==> config.mk <==
export PLATFORM = ihp-sg13g2
export DESIGN_NAME = u_fetch_redirect
export DESIGN_NICKNAME = d
export VERILOG_FILES = /design/src/rtl/u_fetch_redirect_pkg.sv /design/src/rtl/u_fetch_redirect.sv
export SDC_FILE = /design/constraint.sdc
export NUM_CORES = 1
export LEC_CHECK = 0
export CAP_MARGIN = 20
export CORE_MARGIN = 20
export CORE_UTILIZATION = 60
export CTS_BUF_LIST = sg13g2_buf_8
export CTS_CLUSTER_DIAMETER = 30
export DETAILED_ROUTE_END_ITERATION = 12
export DONT_BUFFER_PORTS = 1
export PLACE_DENSITY_LB_ADDON = 0.15
export SLEW_MARGIN = 20
export SYNTH_ARGS = -nofsm -noshare
export SYNTH_HDL_FRONTEND = slang
export SYNTH_SLANG_ARGS = --single-unit
==> constraint.sdc <==
create_clock -name i_clk -period 2.53 [get_ports i_clk]
set_clock_uncertainty 0.2 [all_clocks]
set_input_delay 0.1265 -clock i_clk [delete_from_list [all_inputs] [get_ports i_clk]]
set_output_delay 0.1265 -clock i_clk [all_outputs]
set_load 0.1 [all_outputs]
==> src/rtl/u_fetch_redirect_pkg.sv <==
// Shared MIPS fetch-stage definitions: default widths, reset PC and the
// encoding of the fetch redirect state machine.
package u_fetch_redirect_pkg;

  // Default datapath width for PC, jump target and link data.
  localparam int DATA_WIDTH_DEF = 32;

  // Default PC loaded while reset is asserted.
  localparam int unsigned RESET_PC_DEF = 0;

  // Two-bit state encodings for the fetch redirect FSM.
  localparam logic [1:0] ST_RUN_ENC      = 2'd0;
  localparam logic [1:0] ST_PEND_ENC     = 2'd1;
  localparam logic [1:0] ST_REDIRECT_ENC = 2'd2;
  localparam logic [1:0] ST_HALTED_ENC   = 2'd3;

  typedef enum logic [1:0] {
    ST_RUN      = ST_RUN_ENC,
    ST_PEND     = ST_PEND_ENC,
    ST_REDIRECT = ST_REDIRECT_ENC,
    ST_HALTED   = ST_HALTED_ENC
  } fetch_state_t;

endpackage : u_fetch_redirect_pkg

==> src/rtl/u_fetch_redirect.sv <==
// Fetch PC generator with jump redirect. A jump accepted while the hazard
// unit stalls is parked in PEND until the stall clears. The cycle after a
// target is loaded is REDIRECT, which flushes the IF/ID slot and optionally
// strobes the link value. HALT parks the machine until reset.
module u_fetch_redirect
  import u_fetch_redirect_pkg::*;
#(
  parameter int                    DATA_WIDTH = DATA_WIDTH_DEF,
  parameter logic [DATA_WIDTH-1:0] RESET_PC   = DATA_WIDTH'(RESET_PC_DEF)
) (
  input  logic                  i_clk,
  input  logic                  i_reset,
  input  logic                  i_enable,
  input  logic                  i_stall,
  input  logic                  i_halt,
  input  logic                  i_jump,
  input  logic [DATA_WIDTH-1:0] i_pcjump,
  input  logic                  i_return,
  input  logic [DATA_WIDTH-1:0] i_return_address,
  output logic [DATA_WIDTH-1:0] o_pc,
  output logic                  o_flush,
  output logic                  o_link_valid,
  output logic [DATA_WIDTH-1:0] o_link_data,
  output logic                  o_halted
);

  localparam logic [DATA_WIDTH-1:0] PC_STEP = DATA_WIDTH'(1);

  fetch_state_t          state;
  logic [DATA_WIDTH-1:0] pend_target;
  logic                  pend_return;
  logic [DATA_WIDTH-1:0] pend_addr;

  // Single FSM: next state, PC, parked jump and registered strobes together.
  // NOTE: every register here uses <= so all of them sample the pre-edge
  // values of each other; a blocking = would let later lines see updated state.
  always_ff @(posedge i_clk or negedge i_reset) begin
    if (!i_reset) begin
      state        <= ST_RUN;
      o_pc         <= RESET_PC;
      o_flush      <= 1'b0;
      o_link_valid <= 1'b0;
      o_link_data  <= '0;
      o_halted     <= 1'b0;
      pend_target  <= '0;
      pend_return  <= 1'b0;
      pend_addr    <= '0;
    end else if (i_enable) begin
      // Strobes default low; only the edge that loads a target raises them.
      o_flush      <= 1'b0;
      o_link_valid <= 1'b0;
      case (state)
        ST_RUN: begin
          if (i_halt) begin
            // Halt wins over a concurrent jump, which is dropped.
            state    <= ST_HALTED;
            o_halted <= 1'b1;
          end else if (i_jump && !i_stall) begin
            o_pc    <= i_pcjump;
            o_flush <= 1'b1;
            state   <= ST_REDIRECT;
            if (i_return) begin
              o_link_valid <= 1'b1;
              o_link_data  <= i_return_address;
            end
          end else if (i_jump) begin
            // Stalled jump: park it until the hazard clears.
            pend_target <= i_pcjump;
            pend_return <= i_return;
            pend_addr   <= i_return_address;
            state       <= ST_PEND;
          end else if (!i_stall) begin
            o_pc <= o_pc + PC_STEP;
          end
        end
        ST_PEND: begin
          // New jumps are ignored; only the stall release matters here.
          if (!i_stall) begin
            o_pc    <= pend_target;
            o_flush <= 1'b1;
            state   <= ST_REDIRECT;
            if (pend_return) begin
              o_link_valid <= 1'b1;
              o_link_data  <= pend_addr;
            end
          end
        end
        ST_REDIRECT: begin
          // Decode holds the flushed instruction, so jump/halt are ignored.
          if (!i_stall) begin
            o_pc <= o_pc + PC_STEP;
          end
          state <= ST_RUN;
        end
        ST_HALTED: begin
          state    <= ST_HALTED;
          o_halted <= 1'b1;
        end
        default: begin
          state <= ST_RUN;
        end
      endcase
    end
  end

endmodule : u_fetch_redirect

==> impl_metrics.yaml, run 1 <==
cts:
  post_cts.repair.setup_buffers: 0
  cts_inserted_buffers: 49
  clk_latency_ps: 300
  root_buffer: "buf_8"
  cts.sink_count: 134
  clk_buf_depth: 3
  clk_pin_slew_ps: 20
  tritoncts_clock_tree: "done"
  cts.htree.levels: 5
cells_and_area:
  antenna-diode-count: 0
  filler_cell_count: 773
  layout-drive-gt1-share_pct: 8.02
  areaGrowthSynthToFinish_pct: 21.0
  final_nets: 853
  multi_input_area_mm2: 0.00530
  layout.cell_area.non_filler_mm2: 0.0150
  final-seq-area_mm2: 0.00656
  layout_commonest_cell: "dfrbpq_1"
  most-common-layout-cells: "dfrbpq_1, mux2_1, buf_1"
worst_setup_path:
  timing.critical_path.buf_inv: 4
  cp_capture_type: "flop"
  critical_path_cell_count: 7
  worst-path-max-fanout: 8
  criticalPathCategory: "primary input to flop"
  worst_ep_arrival_time_ps: 1910
  r2r_cells: 6
  critPathTopFamily: "buffers and inverters"
  critical_path_s_largest_stage_delay_ps: 390
  reg2reg_from: "state[0]"
  worst-endpoint-required_ps: 2500
  critical_path.cell_chain: "dlygate4sd3_1 > buf_1 > nor2b_1 > nand4_1 > buf_1 > buf_1 > mux2_1"
  critical_r2r_capture: "o_link_data[8]"
  critPathCapture: "pend_target[11]"
  startpoint_types: "primary input"
  reg2reg_slack_ps: 660
  critPathLaunch: "i_enable"
  path_common_cell: "buf_1"
  cp_slowest_cell: "dlygate4sd3_1"
sta:
  min_period_over_period_pct: 76.7
  timing.final.max_slew_violations: 0
  final-setup-viol-count: 0
  relSlewSlack_pct: 67.6
  final.min_clock_period_ps: 1940
  fanout_violations: 3
  grt_setup_unrepaired: "no"
  fin_setup_tns_ps: 0
  worst_slew_pin_slew_ps: 812
  fin_hold_ws_ps: 27.3
  finalHoldViolations: 0
  fmax_ghz: 0.515
route:
  first_pass_iters: 5
  routed_wl_mm: 26.9
  via_count: 5512
  route.layer.metal2.wl_mm: 14.0
  routed_wire_length_per_instance_um: 34.3
  vias_per_cell: 7.01
  detail-route-antenna-nets: 0
  first_iter_violations: 317
  wl_metal4_mm: 1.10
  detailroute.wirelength.metal3_mm: 11.8
  detail_route.drc_violations: 0
power_and_ir_drop:
  static_leakage_nw: 447
  switching_share_pct: 33.3
  max-vdd-ir-drop_uv: 4810
  power_switching_mw: 2.79
  clock_power_share_pct: 25.3
  pwr-share-seq_pct: 52.3
  p_comb_share_pct: 22.4
  power_report.internal_total_mw: 5.60
  cellPowerDensity_mw_per_mm2: 561
logic_synthesis:
  ys_types: 29
  syn_area_per_cell_um2: 19.9
  post_synth_inst_count: 623
  mappedNetlistArea_mm2: 0.0124
  yosys_register_bits: 134
  synth_nets: 694
  yosysWarningCount: 1
  synth.yosys.seq_area_share_pct: 53.0
die:
  std_cell_rows: 37
  floorplan.die_area_mm2: 0.0337
  n_tap_cell: 0
  initial_utilization_pct: 61.9
  die-height_um: 184
  fp.coreArea_mm2: 0.0200
  top_level_ports: 138
  die_width_um: 184
placed_design:
  dpl_cell_area_mm2: 0.0126
  dp_hpwl_mm: 18.1
  port-buffer-count: 0
  gpl.final_weighted_congestion: 0.534
status:
  status: "finished, violations left"
  violations: "max-fanout violations"
global_routing:
  pin_count_of_the_biggest_net_entering_global_routing: 135
  gr-total-overflow: 0
  number_of_antenna_violations_at_the_first_check_in_global_routing: 0
  global_route_wire_length_before_repair_mm: 40.8
  first_global_vias: 5607
  grt_util_all_layers_pct: 10.6
flow_run:
  maxCapViolations: 0
hold_path:
  timing.hold.worst.class: "primary input to flop"
  worst_hold_path.num_cells: 4
[per-layer routing]
metal,global-route usage (%),up-vias,part of all wire (%)
Metal5,0,-,0.030
Metal1,-,2699,-
Metal4,0.456,2,4.1
Metal2,27.2,2620,52
Metal3,16.1,191,44
[power by group through the flow]
stage | Sequential [mW] | Clock [mW] | Combinational (mW)
floorplan | 5.03 | 0 | 0.751
global placement | 4.41 | 0 | 1.70
detailed placement | 4.42 | 0 | 1.74
CTS | 4.40 | 2.12 | 1.83
global route | 4.44 | 2.24 | 2.00
finish | 4.39 | 2.12 | 1.88
[registers in the layout, summed over array words and instances (netlist names)]
register	count
o_flush	1
o_link_data	32
o_halted	1
o_link_valid	1
pend_addr	32
state	2
pend_return	1
o_pc	32
pend_target	32
[stage by stage]
step / utilization, % / power [mW] / std cells / setup WS, ps
3_5_place_dp: 62.8 / 6.15 / 657 / 670
6_report: 74.8 / 8.40 / 786 / 589
4_1_cts: 74.5 / 8.35 / 783 / 638
5_1_grt: 74.8 / 8.68 / 786 / 501
3_3_place_gp: 62.8 / 6.11 / 657 / 745
2_1_floorplan: - / 5.78 / 623 / 577
[worst reg2reg max path: stages (launching register included)]
cell,delay [ps]
dfrbpq_1,220
buf_1,170
nor2b_1,370
buf_2,200
buf_1,230
mux2_1,230
mux2_1,120
[how the worst min path moves through the flow]
stage	start	end	slack, ps
final	i_stall	o_pc[2]	30
after global routing	i_jump	pend_return	40
after CTS	i_reset	pend_target[15]	-240
after detailed placement	i_enable	o_link_valid	20
after global placement	i_enable	o_link_valid	10
after floorplan	i_reset	o_flush	20
[repair_timing]
action / in CTS / in global routing
resized for setup: 0 / 0
endpoints found under the hold margin: 268 / 110
hold buffers: 71 / 2
[synthesized netlist by cell type (all sizes together)]
cell type    n  area (um2)
a221oi      23         334
or4          2        29.0
nor4         7         120
and3        10         127
nand4       13         142
a21oi       27         245
nand2       23         167
nand2b      15         136
a21o         6        76.2
and4         2        29.0
or2          2        18.1
nor2        20         160
nand3       10        90.7
o21ai       66         599
a22oi        8        86.8
nor2b       12         109
and2        22         200
inv         15        81.6
mux2       131        2380
buf         49         432
nor3        23         216
dfrbpq     134        6560
nand3b       3        38.1
[kinds of logic (layout without fill, tap and decap cells)]
logic type	count (synthesis)	after routing	synth area share, %
buffers and inverters	64	227	4.15
DFF	134	134	53.0
muxes	131	131	19.2
AOI/OAI and AO/OA	130	130	10.8
and+or+nand+nor	164	164	12.8
[final cells by class]
type,instances,area share [%]
multi-input combinational,425,35.4
inverter,15,0.545
clock inverter,6,0.218
sequential,134,43.8
timing repair buffer,157,12.3
clock buffer,49,7.72
No activity file was read; power rests on OpenSTA's default activity.
==> inputs of run 2 (changes only) <==
--- a/config.mk
+++ b/config.mk
@@ -5,6 +5,7 @@
 export SDC_FILE = /design/constraint.sdc
 export NUM_CORES = 1
 export LEC_CHECK = 0
+export ABC_AREA = 1
 export CAP_MARGIN = 20
 export CORE_MARGIN = 20
 export CORE_UTILIZATION = 60
==> constraint.sdc (replaced) <==
create_clock -name i_clk -period 2.05 [get_ports i_clk]
set_clock_uncertainty 0.2 [all_clocks]
set_input_delay 0.1025 -clock i_clk [delete_from_list [all_inputs] [get_ports i_clk]]
set_output_delay 0.1025 -clock i_clk [all_outputs]
set_load 0.1 [all_outputs]
==> run 2 against run 1 <==
Effect of this change: the run ends with negative hold slack, max-fanout violations unresolved; power up 49%; synthesized cell count grew 24%; die area is 1.2% lower; via count rose by 13%; clock power grew 24%; sequential share of layout area fell by 0.15 points; sequential power is 48% higher; final area is 0.35% higher; core utilization is 2.9 points higher; largest power group unchanged.
==> impl_metrics.yaml, run 2 <==
status:
  status: "finished, violations left"
  violations: "negative hold slack, max-fanout violations"
logic_synthesis:
  yosysWarningCount: 1
  yosys-top-cells-count: "dfrbpq_1, nand2_1, o21ai_1"
  synthMostInstantiatedCell: "dfrbpq_1"
  area_share_of_the_largest_cell_type_after_synthesis_pct: 53.9
  synth_area_leaders: "dfrbpq_1, o21ai_1, nand2_1"
  ys_types: 29
  synth_nets: 841
  yosys_register_bits: 134
  synth.yosys.seq_area_share_pct: 53.9
  synth_top_area_cell: "dfrbpq_1"
  mappedNetlistArea_mm2: 0.0122
  syn_area_per_cell_um2: 15.8
  synth_flop_cell: "dfrbpq_1"
  post_synth_inst_count: 770
sta:
  fin_setup_tns_ps: 0
  min_period_over_period_pct: 90.4
  timing.final.max_slew_violations: 0
  relSlewSlack_pct: 79.3
  fanout_violations: 1
  fin_hold_ws_ps: -282
  finalHoldViolations: 134
  grt_setup_unrepaired: "no"
  worst_slew_pin_slew_ps: 518
  final-setup-viol-count: 0
  fmax_ghz: 0.539
  final.min_clock_period_ps: 1850
die:
  initial_utilization_pct: 63.0
  die_width_um: 183
  std_cell_rows: 36
  n_tap_cell: 0
  die-height_um: 183
  top_level_ports: 138
  floorplan.die_area_mm2: 0.0333
  fp.coreArea_mm2: 0.0193
global_routing:
  number_of_antenna_violations_at_the_first_check_in_global_routing: 0
  global_route_wire_length_before_repair_mm: 42.5
  gr-total-overflow: 0
  first_global_vias: 6246
  grt_util_all_layers_pct: 10.8
  pin_count_of_the_biggest_net_entering_global_routing: 135
placed_design:
  port-buffer-count: 0
  dpl_cell_area_mm2: 0.0125
  dp_hpwl_mm: 18.8
  gpl.final_weighted_congestion: 0.529
cells_and_area:
  final_nets: 1025
  antenna-diode-count: 0
  post_layout_utilization_of_the_core_pct: 77.7
  layout_commonest_cell: "dfrbpq_1"
  areaGrowthSynthToFinish_pct: 23.3
  filler_cell_count: 753
  most-common-layout-cells: "dfrbpq_1, nand2_1, o21ai_1"
  layout-drive-gt1-share_pct: 7.72
  layout.cell_area.non_filler_mm2: 0.0150
cts:
  root_buffer: "buf_8"
  clk_latency_ps: 300
  clk_buf_depth: 3
  cts.sink_count: 134
  cts.htree.levels: 5
  postCtsHoldBufs: 80
  clk_pin_slew_ps: 20
  cts_inserted_buffers: 49
  tritoncts_clock_tree: "done"
route:
  first_iter_violations: 442
  via_count: 6218
  detail-route-antenna-nets: 0
  routed_wire_length_per_instance_um: 28.2
  detail_route.drc_violations: 0
  first_pass_iters: 4
  detailroute.wirelength.metal3_mm: 11.8
  wl_metal4_mm: 1.01
  route.layer.metal2.wl_mm: 14.3
  vias_per_cell: 6.49
  routed_wl_mm: 27.0
power_and_ir_drop:
  power_switching_mw: 4.63
  static_leakage_nw: 394
  cellPowerDensity_mw_per_mm2: 834
  switching_share_pct: 37.0
  max-vdd-ir-drop_uv: 10500
  p_comb_share_pct: 27.3
  power_report.internal_total_mw: 7.90
  clock_power_share_pct: 21.0
  pwr-share-seq_pct: 51.7
worst_setup_path:
  criticalPathCategory: "primary input to flop"
  worst-path-max-fanout: 8
  worst-endpoint-required_ps: 2020
  critical_path.cell_chain: "dlygate4sd3_1 > nor2_1 > nor2_1 > nand4_1 > buf_2 > buf_2 > buf_2 > buf_1 > nor2_1 > a21oi_1 > dlygate4sd3_1"
  startpoint_types: "primary input"
  cp_slowest_cell: "dlygate4sd3_1"
  critical_path_s_largest_stage_delay_ps: 440
  worst_ep_arrival_time_ps: 1830
  r2r_cells: 12
  cp_capture_type: "flop"
flow_run:
  maxCapViolations: 0
hold_path:
  timing.hold.worst.class: "primary input to async pin"
run 2: per-stage QoR:
stage	setup slack [ps]	hold slack (ps)	power [mW]	std cells
global placement	337	-6.17	9.54	821
CTS	74.1	-259	12.5	956
floorplan	226	-15.0	8.88	770
global route	47.8	-276	13.1	958
detailed placement	202	4.05	9.66	821
finish	196	-282	12.5	958
run 2: metal layers:
layer	global-route usage, %	up-vias	share of wire [%]
Metal1	-	3101	-
Metal4	0.0806	0	3.7
Metal3	16.7	195	44
Metal5	0	-	0
Metal2	27.7	2922	53
run 2: power groups by stage:
stage	clock, mW	sequential, mW	combinational (mW)
after CTS	2.64	6.50	3.37
final	2.63	6.48	3.42
after floorplan	0	7.25	1.64
after global placement	0	6.49	3.05
after detailed placement	0	6.51	3.15
after global routing	2.76	6.58	3.72
run 2: cell families (layout without fill, tap and decap cells):
family                    after synthesis  after routing  synth area share (%)
AOI/OAI and AO/OA                     222            222                  18.2
xor gates and xnor gates                1              1                 0.119
buffers and inverters                 139            327                  7.58
DFF                                   134            134                  53.9
muxes                                  25             25                  3.72
and+or+nand+nor                       249            249                  16.5
run 2: repair_timing:
| action | in CTS | in global routing |
|---|---|---|
| endpoints found under the setup margin | 0 | 3 |
| setup buffers | 0 | 2 |
| hold endpoints to repair | 268 | 134 |
| gates resized for setup | 0 | 1 |
run 2: path summary, 6_finish.rpt:
kind	startpoint	end	slack [ps]
max	i_stall	pend_addr[16]	200
min	i_reset	pend_addr[24]	-280
max reg2reg	state[0]	o_pc[11]	220
min reg2reg	pend_addr[13]	pend_addr[13]	90
max in group asynchronous	i_reset	o_pc[8]	1810
min in group i_clk	i_jump	o_pc[20]	60
run 2: final cells by class:
cell class              count  area, um2  area share, %
repair buffers            178       2040           13.6
multi-input cells         497       4700           31.3
clock inverters             6       32.7          0.217
flip-flops and latches    134       6560           43.7
clock buffers              49       1160           7.69
inverters                  94        528           3.51
run 2: critical path, delay by kind of cell:
kind,cells,cell delay (ps)
buf+inv,6,1290
simple gates,4,390
compound gates,1,40
==> inputs of run 3 (changes only) <==
==> constraint.sdc (replaced) <==
create_clock -name i_clk -period 2.05 [get_ports i_clk]
set_clock_uncertainty 0.2 [all_clocks]
set_input_delay 0.1025 -clock i_clk [delete_from_list [all_inputs] [get_ports i_clk]]
set_output_delay 0.1025 -clock i_clk [all_outputs]
set_load 0.01 [all_outputs]
==> run 3 against run 2 <==
Effect of this change: the flow still finishes with violations (negative hold slack, max-fanout violations); core utilization down 0.66 points; worst hold slack worse by 6.7 ps; critical path depth down 1; routed wire length down 2.3%; sequential share of layout area up 0.37 points; via count down 2.0%; non-clock buffer count down 26; clock power about the same; first-iteration DRC count down 15%; highest routed layer unchanged.
==> impl_metrics.yaml, run 3 (same netlist as run 2, synthesis figures left out) <==
status:
  status: "finished, violations left"
  violations: "negative hold slack, max-fanout violations"
placed_design:
  dp_cells: 792
  gpl.final_weighted_congestion: 0.534
  dp_hpwl_mm: 18.4
  port-buffer-count: 0
  dpl_cell_area_mm2: 0.0123
worst_setup_path:
  criticalPathCategory: "primary input to flop"
  r2r_cells: 7
  startpoint_types: "primary input"
  worst-endpoint-required_ps: 2020
  worst-path-max-fanout: 8
  worst_ep_arrival_time_ps: 1950
  cp_capture_type: "flop"
cells_and_area:
  instances_no_fill: 932
  antenna-diode-count: 0
  most-common-layout-cells: "dfrbpq_1, nand2_1, o21ai_1"
  areaGrowthSynthToFinish_pct: 22.2
  layout_commonest_cell: "dfrbpq_1"
  layout.cell_area.non_filler_mm2: 0.0149
  filler_cell_count: 767
  final_nets: 999
  layout-drive-gt1-share_pct: 8.05
global_routing:
  number_of_antenna_violations_at_the_first_check_in_global_routing: 0
  pin_count_of_the_biggest_net_entering_global_routing: 135
  global_route_wire_length_before_repair_mm: 41.0
  gr-total-overflow: 0
  grt_util_all_layers_pct: 10.5
  first_global_vias: 6110
die:
  initial_utilization_pct: 63.0
  die-height_um: 183
  die_width_um: 183
  n_tap_cell: 0
  floorplan.die_area_mm2: 0.0333
  std_cell_rows: 36
  top_level_ports: 138
  fp.coreArea_mm2: 0.0193
route:
  detail_route.drc_violations: 0
  via_count: 6094
  first_iter_violations: 374
  detail-route-antenna-nets: 0
  routed_wire_length_per_instance_um: 28.3
  first_pass_iters: 4
  vias_per_cell: 6.54
  routed_wl_mm: 26.4
cts:
  clk_pin_slew_ps: 20
  clk_latency_ps: 300
  clk_buf_depth: 3
  root_buffer: "buf_8"
  cts.htree.levels: 5
  post_cts.repair.setup_buffers: 0
  cts_inserted_buffers: 49
  tritoncts_clock_tree: "done"
  cts.sink_count: 134
sta:
  final.min_clock_period_ps: 1970
  worst_slew_pin_slew_ps: 383
  timing.final.max_slew_violations: 0
  grt_setup_unrepaired: "yes"
  fanout_violations: 1
  fin_setup_tns_ps: 0
  min_period_over_period_pct: 96.2
  fmax_ghz: 0.507
  fin_hold_ws_ps: -289
  final-setup-viol-count: 0
  finalHoldViolations: 134
  relSlewSlack_pct: 84.7
power_and_ir_drop:
  cellPowerDensity_mw_per_mm2: 720
  totalPowerFinal_mw: 10.7
  static_leakage_nw: 401
  max-vdd-ir-drop_uv: 8120
flow_run:
  maxCapViolations: 0
hold_path:
  timing.hold.worst.class: "primary input to async pin"
[run 3: cell count changes in the layout (fill, tap and decap cells not counted)]
cell / delta
buf_8: +1
nor2_1: -1
dlygate4sd2_1: +1
buf_2: -1
dlygate4sd3_1: +4
buf_1: -31
nor2_2: +1
[run 3: final cells by class]
| type | instances | area [um2] | area share, % |
|---|---|---|---|
| Clock buffer | 49 | 1160 | 7.76 |
| Sequential cell | 134 | 6560 | 44.1 |
| Clock inverter | 6 | 32.7 | 0.219 |
| Timing Repair Buffer | 152 | 1910 | 12.8 |
| Inverter | 94 | 528 | 3.54 |
| Multi-Input combinational cell | 497 | 4710 | 31.6 |
[run 3: worst paths after layout]
| path | end | startpoint | slack (ps) |
|---|---|---|---|
| max | pend_addr[25] | i_jump | 80 |
| min | pend_addr[24] | i_reset | -290 |
| max reg2reg | pend_addr[25] | state[0] | 140 |
| min reg2reg | pend_addr[20] | pend_addr[20] | 90 |
| max in group asynchronous | o_link_data[6] | i_reset | 1840 |
| min in group i_clk | pend_addr[20] | pend_addr[20] | 90 |
[run 3: report_power, final]
part	internal [mW]	switching [mW]
registers	5.12	0.631
clock network	1.75	0.861
logic	0.976	1.39
total	7.84	2.89
[run 3: worst max-delay path, cell delays in order]
cell	delay, ps
dlygate4sd3_1	400
inv_1	40
nor2_1	50
nor2_1	110
nand4_1	200
buf_2	170
nor2_1	60
dlygate4sd3_1	370
a21oi_1	40
dlygate4sd3_1	400
[run 3: timing repair]
action | CTS | global route
hold buffers | 84 | 1
endpoints found under the hold margin | 268 | 135
endpoints found under the setup margin | 0 | 15
resized for setup | 0 | 7
[run 3: through the flow]
stage          util [%]  setup slack [ps]  hold slack, ps
3_5_place_dp       63.6               104           -7.07
6_report           77.0              77.9            -289
4_1_cts            76.9              41.0            -266
2_1_floorplan         -               600           -16.5
5_1_grt            77.0             -4.43            -285
3_3_place_gp       63.6               257           -7.33
[run 3: metal layers]
layer	vias to the layer above	track usage (%)	wire length, um
Metal5	-	0	0
Metal4	0	0.390	1240
Metal3	217	15.7	11100
Metal2	2838	27.4	14100
Metal1	3039	-	-
